File: config.mk
export PLATFORM = ihp-sg13g2
export DESIGN_NAME = io_stall_controller
export DESIGN_NICKNAME = d
export VERILOG_FILES = /design/src/rtl/io_map_pkg.sv /design/src/rtl/btn_debounce.sv /design/src/rtl/io_stall_controller.sv
export SDC_FILE = /design/constraint.sdc
export NUM_CORES = 1
export LEC_CHECK = 0
export BUFFER_PORTS_ARGS = -buffer_cell sg13g2_buf_2
export CORE_MARGIN = 24
export CORE_UTILIZATION = 45
export CTS_CLUSTER_SIZE = 7
export DETAILED_ROUTE_END_ITERATION = 16
export GPL_TIMING_DRIVEN = 0
export HOLD_SLACK_MARGIN = 0.03
export PLACE_DENSITY = 0.74
export SYNTH_ARGS = -nofsm -noshare
export SYNTH_HDL_FRONTEND = slang
export SYNTH_HIERARCHICAL = 1
export SYNTH_SLANG_ARGS = --single-unit
export TNS_END_PERCENT = 10
File: constraint.sdc
create_clock -name clk -period 2.3 [get_ports clk]
set_clock_uncertainty 0.1 [all_clocks]
set_input_delay 0.575 -clock clk [delete_from_list [all_inputs] [get_ports clk]]
set_output_delay 0.575 -clock clk [all_outputs]
set_load 0.05 [all_outputs]
File: src/rtl/io_map_pkg.sv
// rtl/io_map_pkg.sv - MMIO address map and FSM encoding for the I/O stall controller
package io_map_pkg;

  localparam logic [31:0] LED_ADDR      = 32'hFFFF_FC60;
  localparam logic [31:0] SW_BLOCK_ADDR = 32'hFFFF_FC70;
  localparam logic [31:0] SW_NB_ADDR    = 32'hFFFF_FC74;

  typedef enum logic [1:0] {
    ST_IDLE       = 2'd0,
    ST_WAIT_PRESS = 2'd1,
    ST_DONE       = 2'd2
  } io_state_t;

endpackage

File: src/rtl/btn_debounce.sv
// rtl/btn_debounce.sv - confirm button synchronizer, debouncer and press-edge pulse
module btn_debounce #(
  parameter int DEBOUNCE_CYCLES = 20
) (
  input  logic clk,
  input  logic rst,
  input  logic btn,
  output logic press
);

  localparam int CW = $clog2(DEBOUNCE_CYCLES + 1);

  logic          sync1;
  logic          sync2;
  logic          deb_level;
  logic          deb_level_d;
  logic [CW-1:0] cnt;

  always_ff @(posedge clk) begin
    if (rst) begin
      sync1       <= 1'b0;
      sync2       <= 1'b0;
      deb_level   <= 1'b0;
      deb_level_d <= 1'b0;
      cnt         <= '0;
    end else begin
      sync1       <= btn;
      sync2       <= sync1;
      deb_level_d <= deb_level;
      // Level flips only after DEBOUNCE_CYCLES consecutive disagreeing samples.
      if (sync2 != deb_level) begin
        if (cnt == CW'(DEBOUNCE_CYCLES - 1)) begin
          deb_level <= ~deb_level;
          cnt       <= '0;
        end else begin
          cnt <= cnt + 1'b1;
        end
      end else begin
        cnt <= '0;
      end
    end
  end

  assign press = deb_level & ~deb_level_d;

endmodule

File: src/rtl/io_stall_controller.sv
// rtl/io_stall_controller.sv - MMIO LED/switch controller with blocking confirm-button read
module io_stall_controller
  import io_map_pkg::*;
#(
  parameter int DEBOUNCE_CYCLES = 20,
  parameter int SW_WIDTH        = 16,
  parameter int LED_WIDTH       = 16
) (
  input  logic                 clk,
  input  logic                 rst,
  input  logic                 io_read_req,
  input  logic                 io_write_req,
  input  logic [31:0]          io_addr,
  input  logic [31:0]          io_wdata,
  input  logic                 confirm_btn,
  input  logic [SW_WIDTH-1:0]  switches,
  output logic                 stall,
  output logic [31:0]          io_rdata,
  output logic [LED_WIDTH-1:0] led,
  output logic                 wait_led
);

  io_state_t           state;
  logic [SW_WIDTH-1:0] sw_sync1;
  logic [SW_WIDTH-1:0] sw_sync2;
  logic [SW_WIDTH-1:0] sw_latch;
  logic                press;
  logic                blk_read;
  logic                nb_read;
  logic                led_write;

  btn_debounce #(
    .DEBOUNCE_CYCLES(DEBOUNCE_CYCLES)
  ) u_btn_debounce (
    .clk  (clk),
    .rst  (rst),
    .btn  (confirm_btn),
    .press(press)
  );

  assign blk_read  = io_read_req  && (io_addr == SW_BLOCK_ADDR);
  assign nb_read   = io_read_req  && (io_addr == SW_NB_ADDR);
  assign led_write = io_write_req && (io_addr == LED_ADDR);

  generate
    if (LED_WIDTH < 32) begin : g_wdata_unused
      logic unused_wdata_hi;
      assign unused_wdata_hi = ^io_wdata[31:LED_WIDTH];
    end
  endgenerate

  always_ff @(posedge clk) begin
    if (rst) begin
      state    <= ST_IDLE;
      led      <= '0;
      sw_latch <= '0;
      sw_sync1 <= '0;
      sw_sync2 <= '0;
    end else begin
      sw_sync1 <= switches;
      sw_sync2 <= sw_sync1;
      if (led_write) begin
        led <= io_wdata[LED_WIDTH-1:0];
      end
      case (state)
        ST_IDLE: begin
          if (blk_read) begin
            state <= ST_WAIT_PRESS;
          end
        end
        ST_WAIT_PRESS: begin
          // A dropped request abandons the read rather than waiting forever.
          if (!io_read_req) begin
            state <= ST_IDLE;
          end else if (press) begin
            sw_latch <= sw_sync2;
            state    <= ST_DONE;
          end
        end
        default: begin
          state <= ST_IDLE;
        end
      endcase
    end
  end

  // Entry stall must be combinational so the core never retires the read early.
  assign stall    = ((state == ST_IDLE) && blk_read) || (state == ST_WAIT_PRESS);
  assign wait_led = (state == ST_WAIT_PRESS);

  always_comb begin
    io_rdata = 32'h0;
    if (state == ST_DONE) begin
      io_rdata = 32'(sw_latch);
    end else if (nb_read) begin
      io_rdata = 32'(sw_sync2);
    end
  end

endmodule

**After elaboration in Yosys (flattened, before gate mapping)**

Index checks and enable logic that the tools add are counted.

- Register bits: 75
- Latch bits: 0
- Memory bits (writable): 0
- ROM bits: 0
- Bits of input ports: 85
- Memories: 0

- Add/subtract/negate cells: 1
- Multiply operators: 0
- Div/mod/pow operators: 0
- Order comparisons: 0
- Equality and inequality tests: 9
- Shift operators: 0
- Mux-type cells: 6
- Bitwise logic cells: 4
- Reduce and logical (&&, ||, !) cells: 10

Operators with widths:

| operator | number |
|---|---|
| $eq 32x32->1 const B | 3 |
| $mux 16 | 2 |
| $mux 2 | 3 |
| $add 5x1->5 const B | 1 |
| $eq 5x5->1 const B | 1 |
| $logic_and 1x1->1 | 4 |
| $pmux 2 s2 | 1 |
| $reduce_and 2->1 | 2 |
| $ne 3x2->1 const B | 1 |
| $not 1->1 | 3 |
| $reduce_and 3->1 | 1 |
| $reduce_or 3->1 | 1 |
| $eq 2x1->1 const B | 1 |
| $eq 2x2->1 const B | 1 |
| $logic_not 2->1 | 1 |
| $ne 2x2->1 const B | 1 |
| $and 1x1->1 | 1 |
| $logic_or 1x1->1 | 1 |
| $ne 1x1->1 | 1 |

**Depth between registers and ports, before layout**

Gate-level depths: netlist of the first run.

- Word-level depth: 5
- Mapped depth: 7
- Depth with buffers taken out: 5

**Cells and area by module**

Netlist of the first run, hierarchy kept.

Modules (own cells, without submodules):

| module | instances | cells each | area an instance (µm²) | seq. area each (µm²) |
|---|---|---|---|---|
| io_stall_controller | 1 | 299 | 5499.4 | 3233.3 |
| btn_debounce | 1 | 41 | 774.7 | 440.9 |

**Least setup slack after synthesis of the first run**

Ideal clock, no wire load.

- Kind: input -> output
- From: input io_addr[0]
- To: output io_rdata[0]
- Arrival: 1.611 ns
- Data required time: 1.625 ns
- Setup slack: 0.014 ns
- Stages: 6
- Path buffers: 1
- Cells stage by stage: nand2b_1 -> nor4_1 -> nand4_1 -> nor4_2 -> buf_2 -> a21o_1

- Longest elaborated chain between the ends: 4

RTL lines:

| what | line | RTL |
|---|---|---|
| start, declared | io_stall_controller.sv:13 | `input logic [31:0] io_addr,` |
| $eq 32x32->1 | io_stall_controller.sv:42 | `assign nb_read = io_read_req && (io_addr == SW_NB_ADDR);` |
| $logic_and 1x1->1 | io_stall_controller.sv:42 |  |
| $mux 16 | io_stall_controller.sv:95 | `end else if (nb_read) begin` |
| $mux 16 | io_stall_controller.sv:93 | `if (state == ST_DONE) begin` |
| end, declared | io_stall_controller.sv:18 | `output logic [31:0] io_rdata,` |

Every way passes these cells.

**Final worst setup path of the first run**

- From: input io_addr[0]
- To: output io_rdata[3]

Same word-level chain as after synthesis.

==> results of run 1 <==
-- critical path, stage by stage --
cell	delay, ps
buf_2	60
nand2b_1	120
nor4_2	140
nand4_1	160
nor4_2	170
buf_2	130
buf_8	90
a21o_1	130
buf_8	100
-- layout by cell type, fill, tap and decap left out, types with 17 or more instances in the layout --
cell and instances:
buf_1 47, nand2_1 37, buf_2 85, nor2b_1 71
tiehi 75, a21o_1 17, dfrbpq_1 75, a21oi_1 18
and2_1 18, buf_8 36
-- sequential cells by signal, summed over array words and instances (netlist names) --
signal,cells
sw_sync1,16
sw_latch,16
u_btn_debounce/cnt,5
sw_sync2,16
u_btn_debounce/sync2,1
led,16
u_btn_debounce/sync1,1
u_btn_debounce/deb_level_d,1
state,2
u_btn_debounce/deb_level,1
-- kinds of logic (layout without fill, tap and decap cells) --
group	after synthesis	count (layout)	share of synthesized area (%)
xor+xnor	3	3	0.694
buf+inv	38	182	4.51
flops	75	75	58.6
simple gates	166	166	24.2
other cells	3	91	0.347
compound gates	38	38	6.56
mux	17	17	5.09
-- metal layers --
metal	vias to the layer above	track usage [%]	share of wire, %
Metal5	-	0	0
Metal4	0	0	0.77
Metal3	23	10.8	47
Metal2	1146	15.1	52
Metal1	1519	-	-
-- cells in the mapped netlist, drive strengths merged --
cell    number  share of area [%]
nand2       38                4.5
o21ai        2               0.29
and3         1               0.20
a21o        17                3.4
nand2b      11                1.7
nand3b       1               0.20
or2          1               0.17
a221oi       1               0.23
nor3         3               0.78
nor2b       71                 10
xor2         2               0.46
tiehi        2               0.23
nor2         7               0.81
buf         32                4.0
mux2        17                5.1
xnor2        1               0.23
a21oi       18                2.6
and2        18                2.6
nor4         5                1.4
nand4        6                1.0
inv          6               0.52
nand3        3               0.43
dfrbpq      75                 59
tielo        1               0.12
or3          1               0.20
-- path summary, 6_finish.rpt --
check                      startpoint              endpoint  slack (ps)  depth (start not counted)
max                        io_addr[0]           io_rdata[3]         -50                          9
min reg2reg      u_btn_debounce/sync1  u_btn_debounce/sync2         160                          1
max reg2reg  u_btn_debounce/deb_level          sw_latch[13]         850                          7
min              u_btn_debounce/sync1  u_btn_debounce/sync2         160                          1
-- power groups by stage --
stage	Sequential (mW)	Combinational, mW	Clock (mW)
2_1_floorplan	1.81	0.0822	0
3_3_place_gp	1.81	0.129	0
3_5_place_dp	1.81	0.134	0
4_1_cts	1.80	0.139	0.885
5_1_grt	1.80	0.158	0.934
6_report	1.80	0.144	0.862
-- final cells by class --
| type | instances | area (um^2) | area share (%) |
|---|---|---|---|
| plain buffers | 32 | 250 | 2.87 |
| clock buffers | 17 | 392 | 4.49 |
| clock inverters | 5 | 27.2 | 0.312 |
| inverters | 6 | 32.7 | 0.374 |
| multi-input cells | 224 | 2310 | 26.4 |
| flip-flops and latches | 75 | 3670 | 42.1 |
| tie cells | 91 | 660 | 7.56 |
| repair buffers | 122 | 1390 | 16.0 |
-- repair_timing --
| item | CTS | global route |
|---|---|---|
| hold endpoints to repair | 0 | 0 |
| pin swaps | 17 | 10 |
| resized for setup | 42 | 1 |
| setup buffers | 3 | 2 |
| setup endpoints to repair | 16 | 17 |
-- metrics by stage --
| stage | instances | power [mW] | area, um^2 | utilization [%] |
|---|---|---|---|---|
| final | 572 | 2.80 | 8740 | 65.2 |
| after detailed placement | 545 | 1.95 | 7950 | 59.3 |
| after global placement | 530 | 1.94 | 7840 | 58.5 |
| after global routing | 572 | 2.89 | 8740 | 65.2 |
| after floorplan | 428 | 1.89 | 6910 | - |
| after CTS | 570 | 2.82 | 8710 | 65.0 |
==> metrics.md, run 1 <==
| Metric | Value |
|---|---|
| Metal3 WL post-DR | approximately 6 mm |
| Fin Setup TNS | -412 ps |
| Initial Util | between 40% and 50% |
| Tmin final | 2350 ps |
| NumNets Final | about 650 |
| Core area | between 10000 and 15000 um^2 |
| Skew-Pair Late Insertion Delay | 330 ps |
| First-pass GRT wire length | 19.7 mm |
| DIE WIDTH | about 170 um |
| Actual slew at the worst max-slew pin | roughly 330 ps |
| RSZ-0062 raised after global routing | true |
| Peak VDD IR | approximately 3.3 mV |
| Clock Sinks | 75 |
| Post-DRT Antenna Nets | 0 |
| Post-Route WL | 12.9 mm |
| Fmax | between 400 and 500 MHz |
| Final setup fails | 12 |
| DRT Pass-1 Iters | 4 |
| Avg Cell Area, Syn | ~18 um^2 |
| All-Layer GR Usage | under 10% |
| Arr. time, crit path | about 1700 ps |
| Critical path type | primary input to primary output |
| N_taps | 0 |
| Post-synth cell types | 31 |
| Register share of total power | 64.1% |
| Max-fanout violation count | 1 |
| Antenna violations before repair | 0 |
| Metal4 wire len | 99 um |
| Hpwl dp | ~10 mm |
| DRC violations left | 0 |
| Hold Vio Cnt, Final | 0 |
| Hold Crit Class | register to register |
| Layout area overhead | 39.2% |
| Vias per cell | between 4 and 5 |
| CP required | about 1600 ps |
| CTS tree | done |
| Logic pwr share | slightly above 5% |
| Max Root-Sink Buffers | 2 |
| Slew margin rel. | approximately 87% |
| Hold Buf Count CTS | 0 |
| Final period util | 102% |
| FF+latch count, synth | 75 |
| Port Buffers | between 100 and 150 |
| Wirelength per Cell | 22.5 um |
| Vias in the first global route | approximately 2900 |
| Syn Std Cell Area | ~6300 um^2 |
| Worst Path Max Fanout | 8 |
| Synth Instances | 340 |
| Power per Cell Area | ~320 nW/um^2 |
| Largest net degree at the start of global routing | 17 |
| Die Area | around 28000 um^2 |
| CTS Buf Count | 17 |
| Max cap viols | 0 |
| Failing checks | max-fanout violations, negative setup slack |
| Chip Height | around 170 um |
| H-tree depth | 4 |
| CTS root buffer | buf_4 |
| Syn. warnings | 4 |
| Placer Congestion | 0.621 |
| Worst hold margin | about 160 ps |
| Final Slew Violations | 0 |
| Antenna fix cells | 0 |
| Top Ports | around 140 |
| Sequential element share of the synthesized area | 58.6% |
| 1st-iter DRT viols | 89 |
| Capturing element type of the critical path | primary output |
| Ratio of cells with drive above 1 in the final layout | approximately a quarter |
| Final worst setup slack | -54.4 ps |
| Clock Pin Slew Worst Setup and Hold Paths | 30 ps |
| Int Pwr | 2.39 mW |
| Routed length on Metal2 | between 6 and 7 mm |
| DP Worst Slack | -484 ps |
| Fillers | approximately 660 |
| Outcome | finished with violations |
| Via count | 2688 |
| Worst setup SP type | primary input |
| Sw Share | 14.8% |
| Leakage | approximately 350 nW |
| Psw | 0.416 mW |
| Clk pwr share | a little under a third |
| Gr ovfl total | 0 |
| # rows | 30 |
(Power assumes the default switching activity.)
==> run 2, diff against run 1 <==
--- a/config.mk
+++ b/config.mk
@@ -5,6 +5,7 @@
 export SDC_FILE = /design/constraint.sdc
 export NUM_CORES = 1
 export LEC_CHECK = 0
+export ABC_AREA = 1
 export BUFFER_PORTS_ARGS = -buffer_cell sg13g2_buf_2
 export CORE_MARGIN = 24
 export CORE_UTILIZATION = 45
@@ -12,9 +13,10 @@
 export DETAILED_ROUTE_END_ITERATION = 16
 export GPL_TIMING_DRIVEN = 0
 export HOLD_SLACK_MARGIN = 0.03
-export PLACE_DENSITY = 0.74
+export PLACE_DENSITY = 0.73
+export SKIP_CTS_REPAIR_TIMING = 1
 export SYNTH_ARGS = -nofsm -noshare
 export SYNTH_HDL_FRONTEND = slang
 export SYNTH_HIERARCHICAL = 1
 export SYNTH_SLANG_ARGS = --single-unit
-export TNS_END_PERCENT = 10
+export TNS_END_PERCENT = 20
==> metrics.md, run 2 <==
| Metric | Value |
|---|---|
| Outcome | finished with violations (unchanged) |
| Failing checks | max-fanout violations (was max-fanout violations, negative setup slack) |
| Sequential element share of the synthesized area | 56.7% (was 58.6%) |
| Peak VDD IR | 4.48 mV (was 3.33 mV) |
| Most common cell after layout, fill and taps aside | buf_2 (unchanged) |
| Port Buffers | 102 (unchanged) |
| Worst Path Max Fanout | 4 (was 8) |
| Placer Congestion | 0.542 (was 0.621) |
| Clock Sinks | 75 (unchanged) |
| Antenna fix cells | 0 (unchanged) |
| HP Start | sw_sync1[10] (was u_btn_debounce/sync1) |
| Syn Std Cell Area | 6480 um^2 (was 6270 um^2) |
| Area after DPL | 8160 um^2 (was 7950 um^2) |
| Initial Util | 46.1% (was 46.9%) |
| Core area | 14100 um^2 (was 13400 um^2) |
| Max-fanout violation count | 1 (unchanged) |
| Crit-path most repeated cell | nand2_2 |
| Fmax | 435 MHz (was 425 MHz) |
| Max Root-Sink Buffers | 2 (unchanged) |
| DIE WIDTH | 168 um (was 166 um) |
| Design area | 8880 um^2 (was 8740 um^2) |
| Worst setup SP type | primary input (unchanged) |
| Power per Cell Area | 317 nW/um^2 (was 321 nW/um^2) |
| Vias in the first global route | 3159 (was 2868) |
| Vias per cell | 4.84 (was 4.70) |
| DRT Pass-1 Iters | 4 (unchanged) |
| Leakage | 370 nW (was 351 nW) |
| Via count | 3166 (was 2688) |
| Layout area overhead | 36.9% (was 39.2%) |
| Cell taking the most area after synthesis | dfrbpq_1 (unchanged) |
| R2r startpoint | u_btn_debounce/deb_level (unchanged) |
| Top Ports | 135 (unchanged) |
| Die Area | 28200 um^2 (was 27600 um^2) |
| Hold Crit Class | register to register (unchanged) |
| All-Layer GR Usage | 6.62% (was 6.38%) |
| Wirelength per Cell | 21.2 um (was 22.5 um) |
| Skew-Pair Late Insertion Delay | 330 ps (about the same) |
| Crit-path leading delay family | simple AND/OR/NAND/NOR gates (unchanged) |
| Synth Instances | 420 (was 340) |
| Post-DRT Antenna Nets | 0 (unchanged) |
| Slew margin rel. | 89.8% (was 86.7%) |
| H-tree depth | 4 (unchanged) |
| Chip Height | 168 um (was 166 um) |
| Arr. time, crit path | 1620 ps (was 1680 ps) |
| Total power | 2.81 mW (was 2.80 mW) |
| First-pass GRT wire length | 20.8 mm (was 19.7 mm) |
| Synth top area cells | dfrbpq_1, nand2_1, nor2_1 (was dfrbpq_1, nor2b_1, nand2_1) |
| CP bufs+invs | 5 (was 4) |
| Critical path type | primary input to primary output (unchanged) |
| Crit path launch | io_addr[9] (was io_addr[0]) |
| Top cell type's share of synthesized area | 56.7% (was 58.6%) |
| Top cells by count, synth | dfrbpq_1, nand2_1, nor2_1 (was dfrbpq_1, nor2b_1, nand2_1) |
| CTS root buffer | buf_4 (unchanged) |
| Crit path largest cell delay | 160 ps (was 170 ps) |
| Final Slew Violations | 0 (unchanged) |
| Most frequent cells in the layout | buf_2, dfrbpq_1, tiehi (unchanged) |
| Crit-path slowest cell | buf_4 (was nor4_2) |
| Clock Pin Slew Worst Setup and Hold Paths | 30 ps (about the same) |
| Actual slew at the worst max-slew pin | 256 ps (was 333 ps) |
| Final period util | 100% (was 102%) |
| Antenna violations before repair | 0 (unchanged) |
| 1st-iter DRT viols | 214 (was 89) |
| Hpwl dp | 11.2 mm (was 10.4 mm) |
| FF+latch count, synth | 75 (unchanged) |
| CTS Buf Count | 17 (unchanged) |
| Critical-path cell list | buf_16 -> inv_8 -> nand2_2 -> nor2_2 -> nand2_2 -> nor2b_1 -> nand2_1 -> nor2b_2 -> nand2_2 -> buf_8 -> buf_2 -> o21ai_1 -> buf_4 (was buf_2 -> nand2b_1 -> nor4_2 -> nand4_1 -> nor4_2 -> buf_2 -> buf_8 -> a21o_1 -> buf_8) |
| Tmin final | 2300 ps (was 2350 ps) |
| Largest net degree at the start of global routing | 17 (unchanged) |
| Avg Cell Area, Syn | 15.4 um^2 (was 18.5 um^2) |
| Ratio of cells with drive above 1 in the final layout | 24.6% (was 24.5%) |
| Post-Route WL | 13.9 mm (was 12.9 mm) |
| NumNets Final | 736 (was 654) |
| Capturing element type of the critical path | primary output (unchanged) |
| CTS tree | done (unchanged) |
| Max cap viols | 0 (unchanged) |
| # rows | 31 (was 30) |
| Hold Vio Cnt, Final | 0 (unchanged) |
| Syn. warnings | 4 (unchanged) |
| Gr ovfl total | 0 (unchanged) |
| DRC violations left | 0 (unchanged) |
| Post-synth cell types | 24 (was 31) |
| Final setup fails | 0 (was 12) |
| CP required | 1620 ps (about the same) |
| N_taps | 0 (unchanged) |
| Primary FF master, synth | dfrbpq_1 (unchanged) |
| RSZ-0062 raised after global routing | true (unchanged) |
[run 2: cell count changes in the layout (fill, tap and decap cells not counted), sizes merged, moves of 5 or more]
cell | before | now
nor2 | 7 | 55
nand2 | 38 | 81
inv | 11 | 52
nor2b | 71 | 38
o21ai | 2 | 32
and2 | 18 | 0
a21o | 17 | 0
mux2 | 17 | 0
nand4 | 6 | 19
nand2b | 11 | 1
buf | 171 | 176
nor4 | 5 | 0
[run 2: path summary, 6_finish.rpt]
kind              cells after the start  slack (ps)      endpoint
setup / recovery                     13           1   io_rdata[1]
hold / removal                        1         150  sw_sync2[10]
setup reg to reg                      8         980   sw_latch[7]
hold reg to reg                       1         150  sw_sync2[10]
[run 2: final cells by class]
type,count,area (um^2)
fillers,748,5180
flip-flops and latches,75,3670
plain buffers,35,303
tie cells,91,660
repair buffers,124,1240
clock buffers,17,392
multi-input cells,260,2310
inverters,47,272
clock inverters,5,27.2
[run 2: routing by layer]
metal | vias to the layer above | wire [um] | global-route usage (%)
Metal5 | - | 0 | 0
Metal4 | 0 | 402 | 0
Metal3 | 69 | 5440 | 9.27
Metal2 | 1358 | 8040 | 18.3
Metal1 | 1739 | - | -
[run 2: metrics by stage]
step	setup WS [ps]	hold slack, ps	TNS (ps)	utilization [%]	std cells
floorplan	47.8	143	0	-	508
global placement	-51.5	149	-170	57.2	610
detailed placement	-274	149	-1880	58.1	626
CTS	-275	155	-1900	61.0	648
global route	-73.4	164	-433	63.1	654
finish	0.989	155	0	63.1	654
[run 2: logic make-up (layout without fill, tap and decap cells)]
family                 Yosys count  after routing  synth area share [%]
AND/OR/NAND/NOR                206            206                  26.7
XOR/XNOR                         3              3                 0.672
flip-flops                      75             75                  56.7
buffers and inverters           82            228                  8.48
other                            3             91                 0.336
AO/OA/AOI/OAI                   51             51                  7.14
[run 2: power by group]
group | switching, mW | internal, mW
combinational | 0.0885 | 0.0671
clock | 0.331 | 0.530
sequential | 0.00605 | 1.79
[run 2: worst register-to-register path: stages, from the launching register on]
cell      delay (ps)
dfrbpq_1         200
inv_1             80
nor2_1            90
nand3_1           90
buf_1            140
buf_1            140
buf_1            180
o21ai_1          130
a21oi_1           50
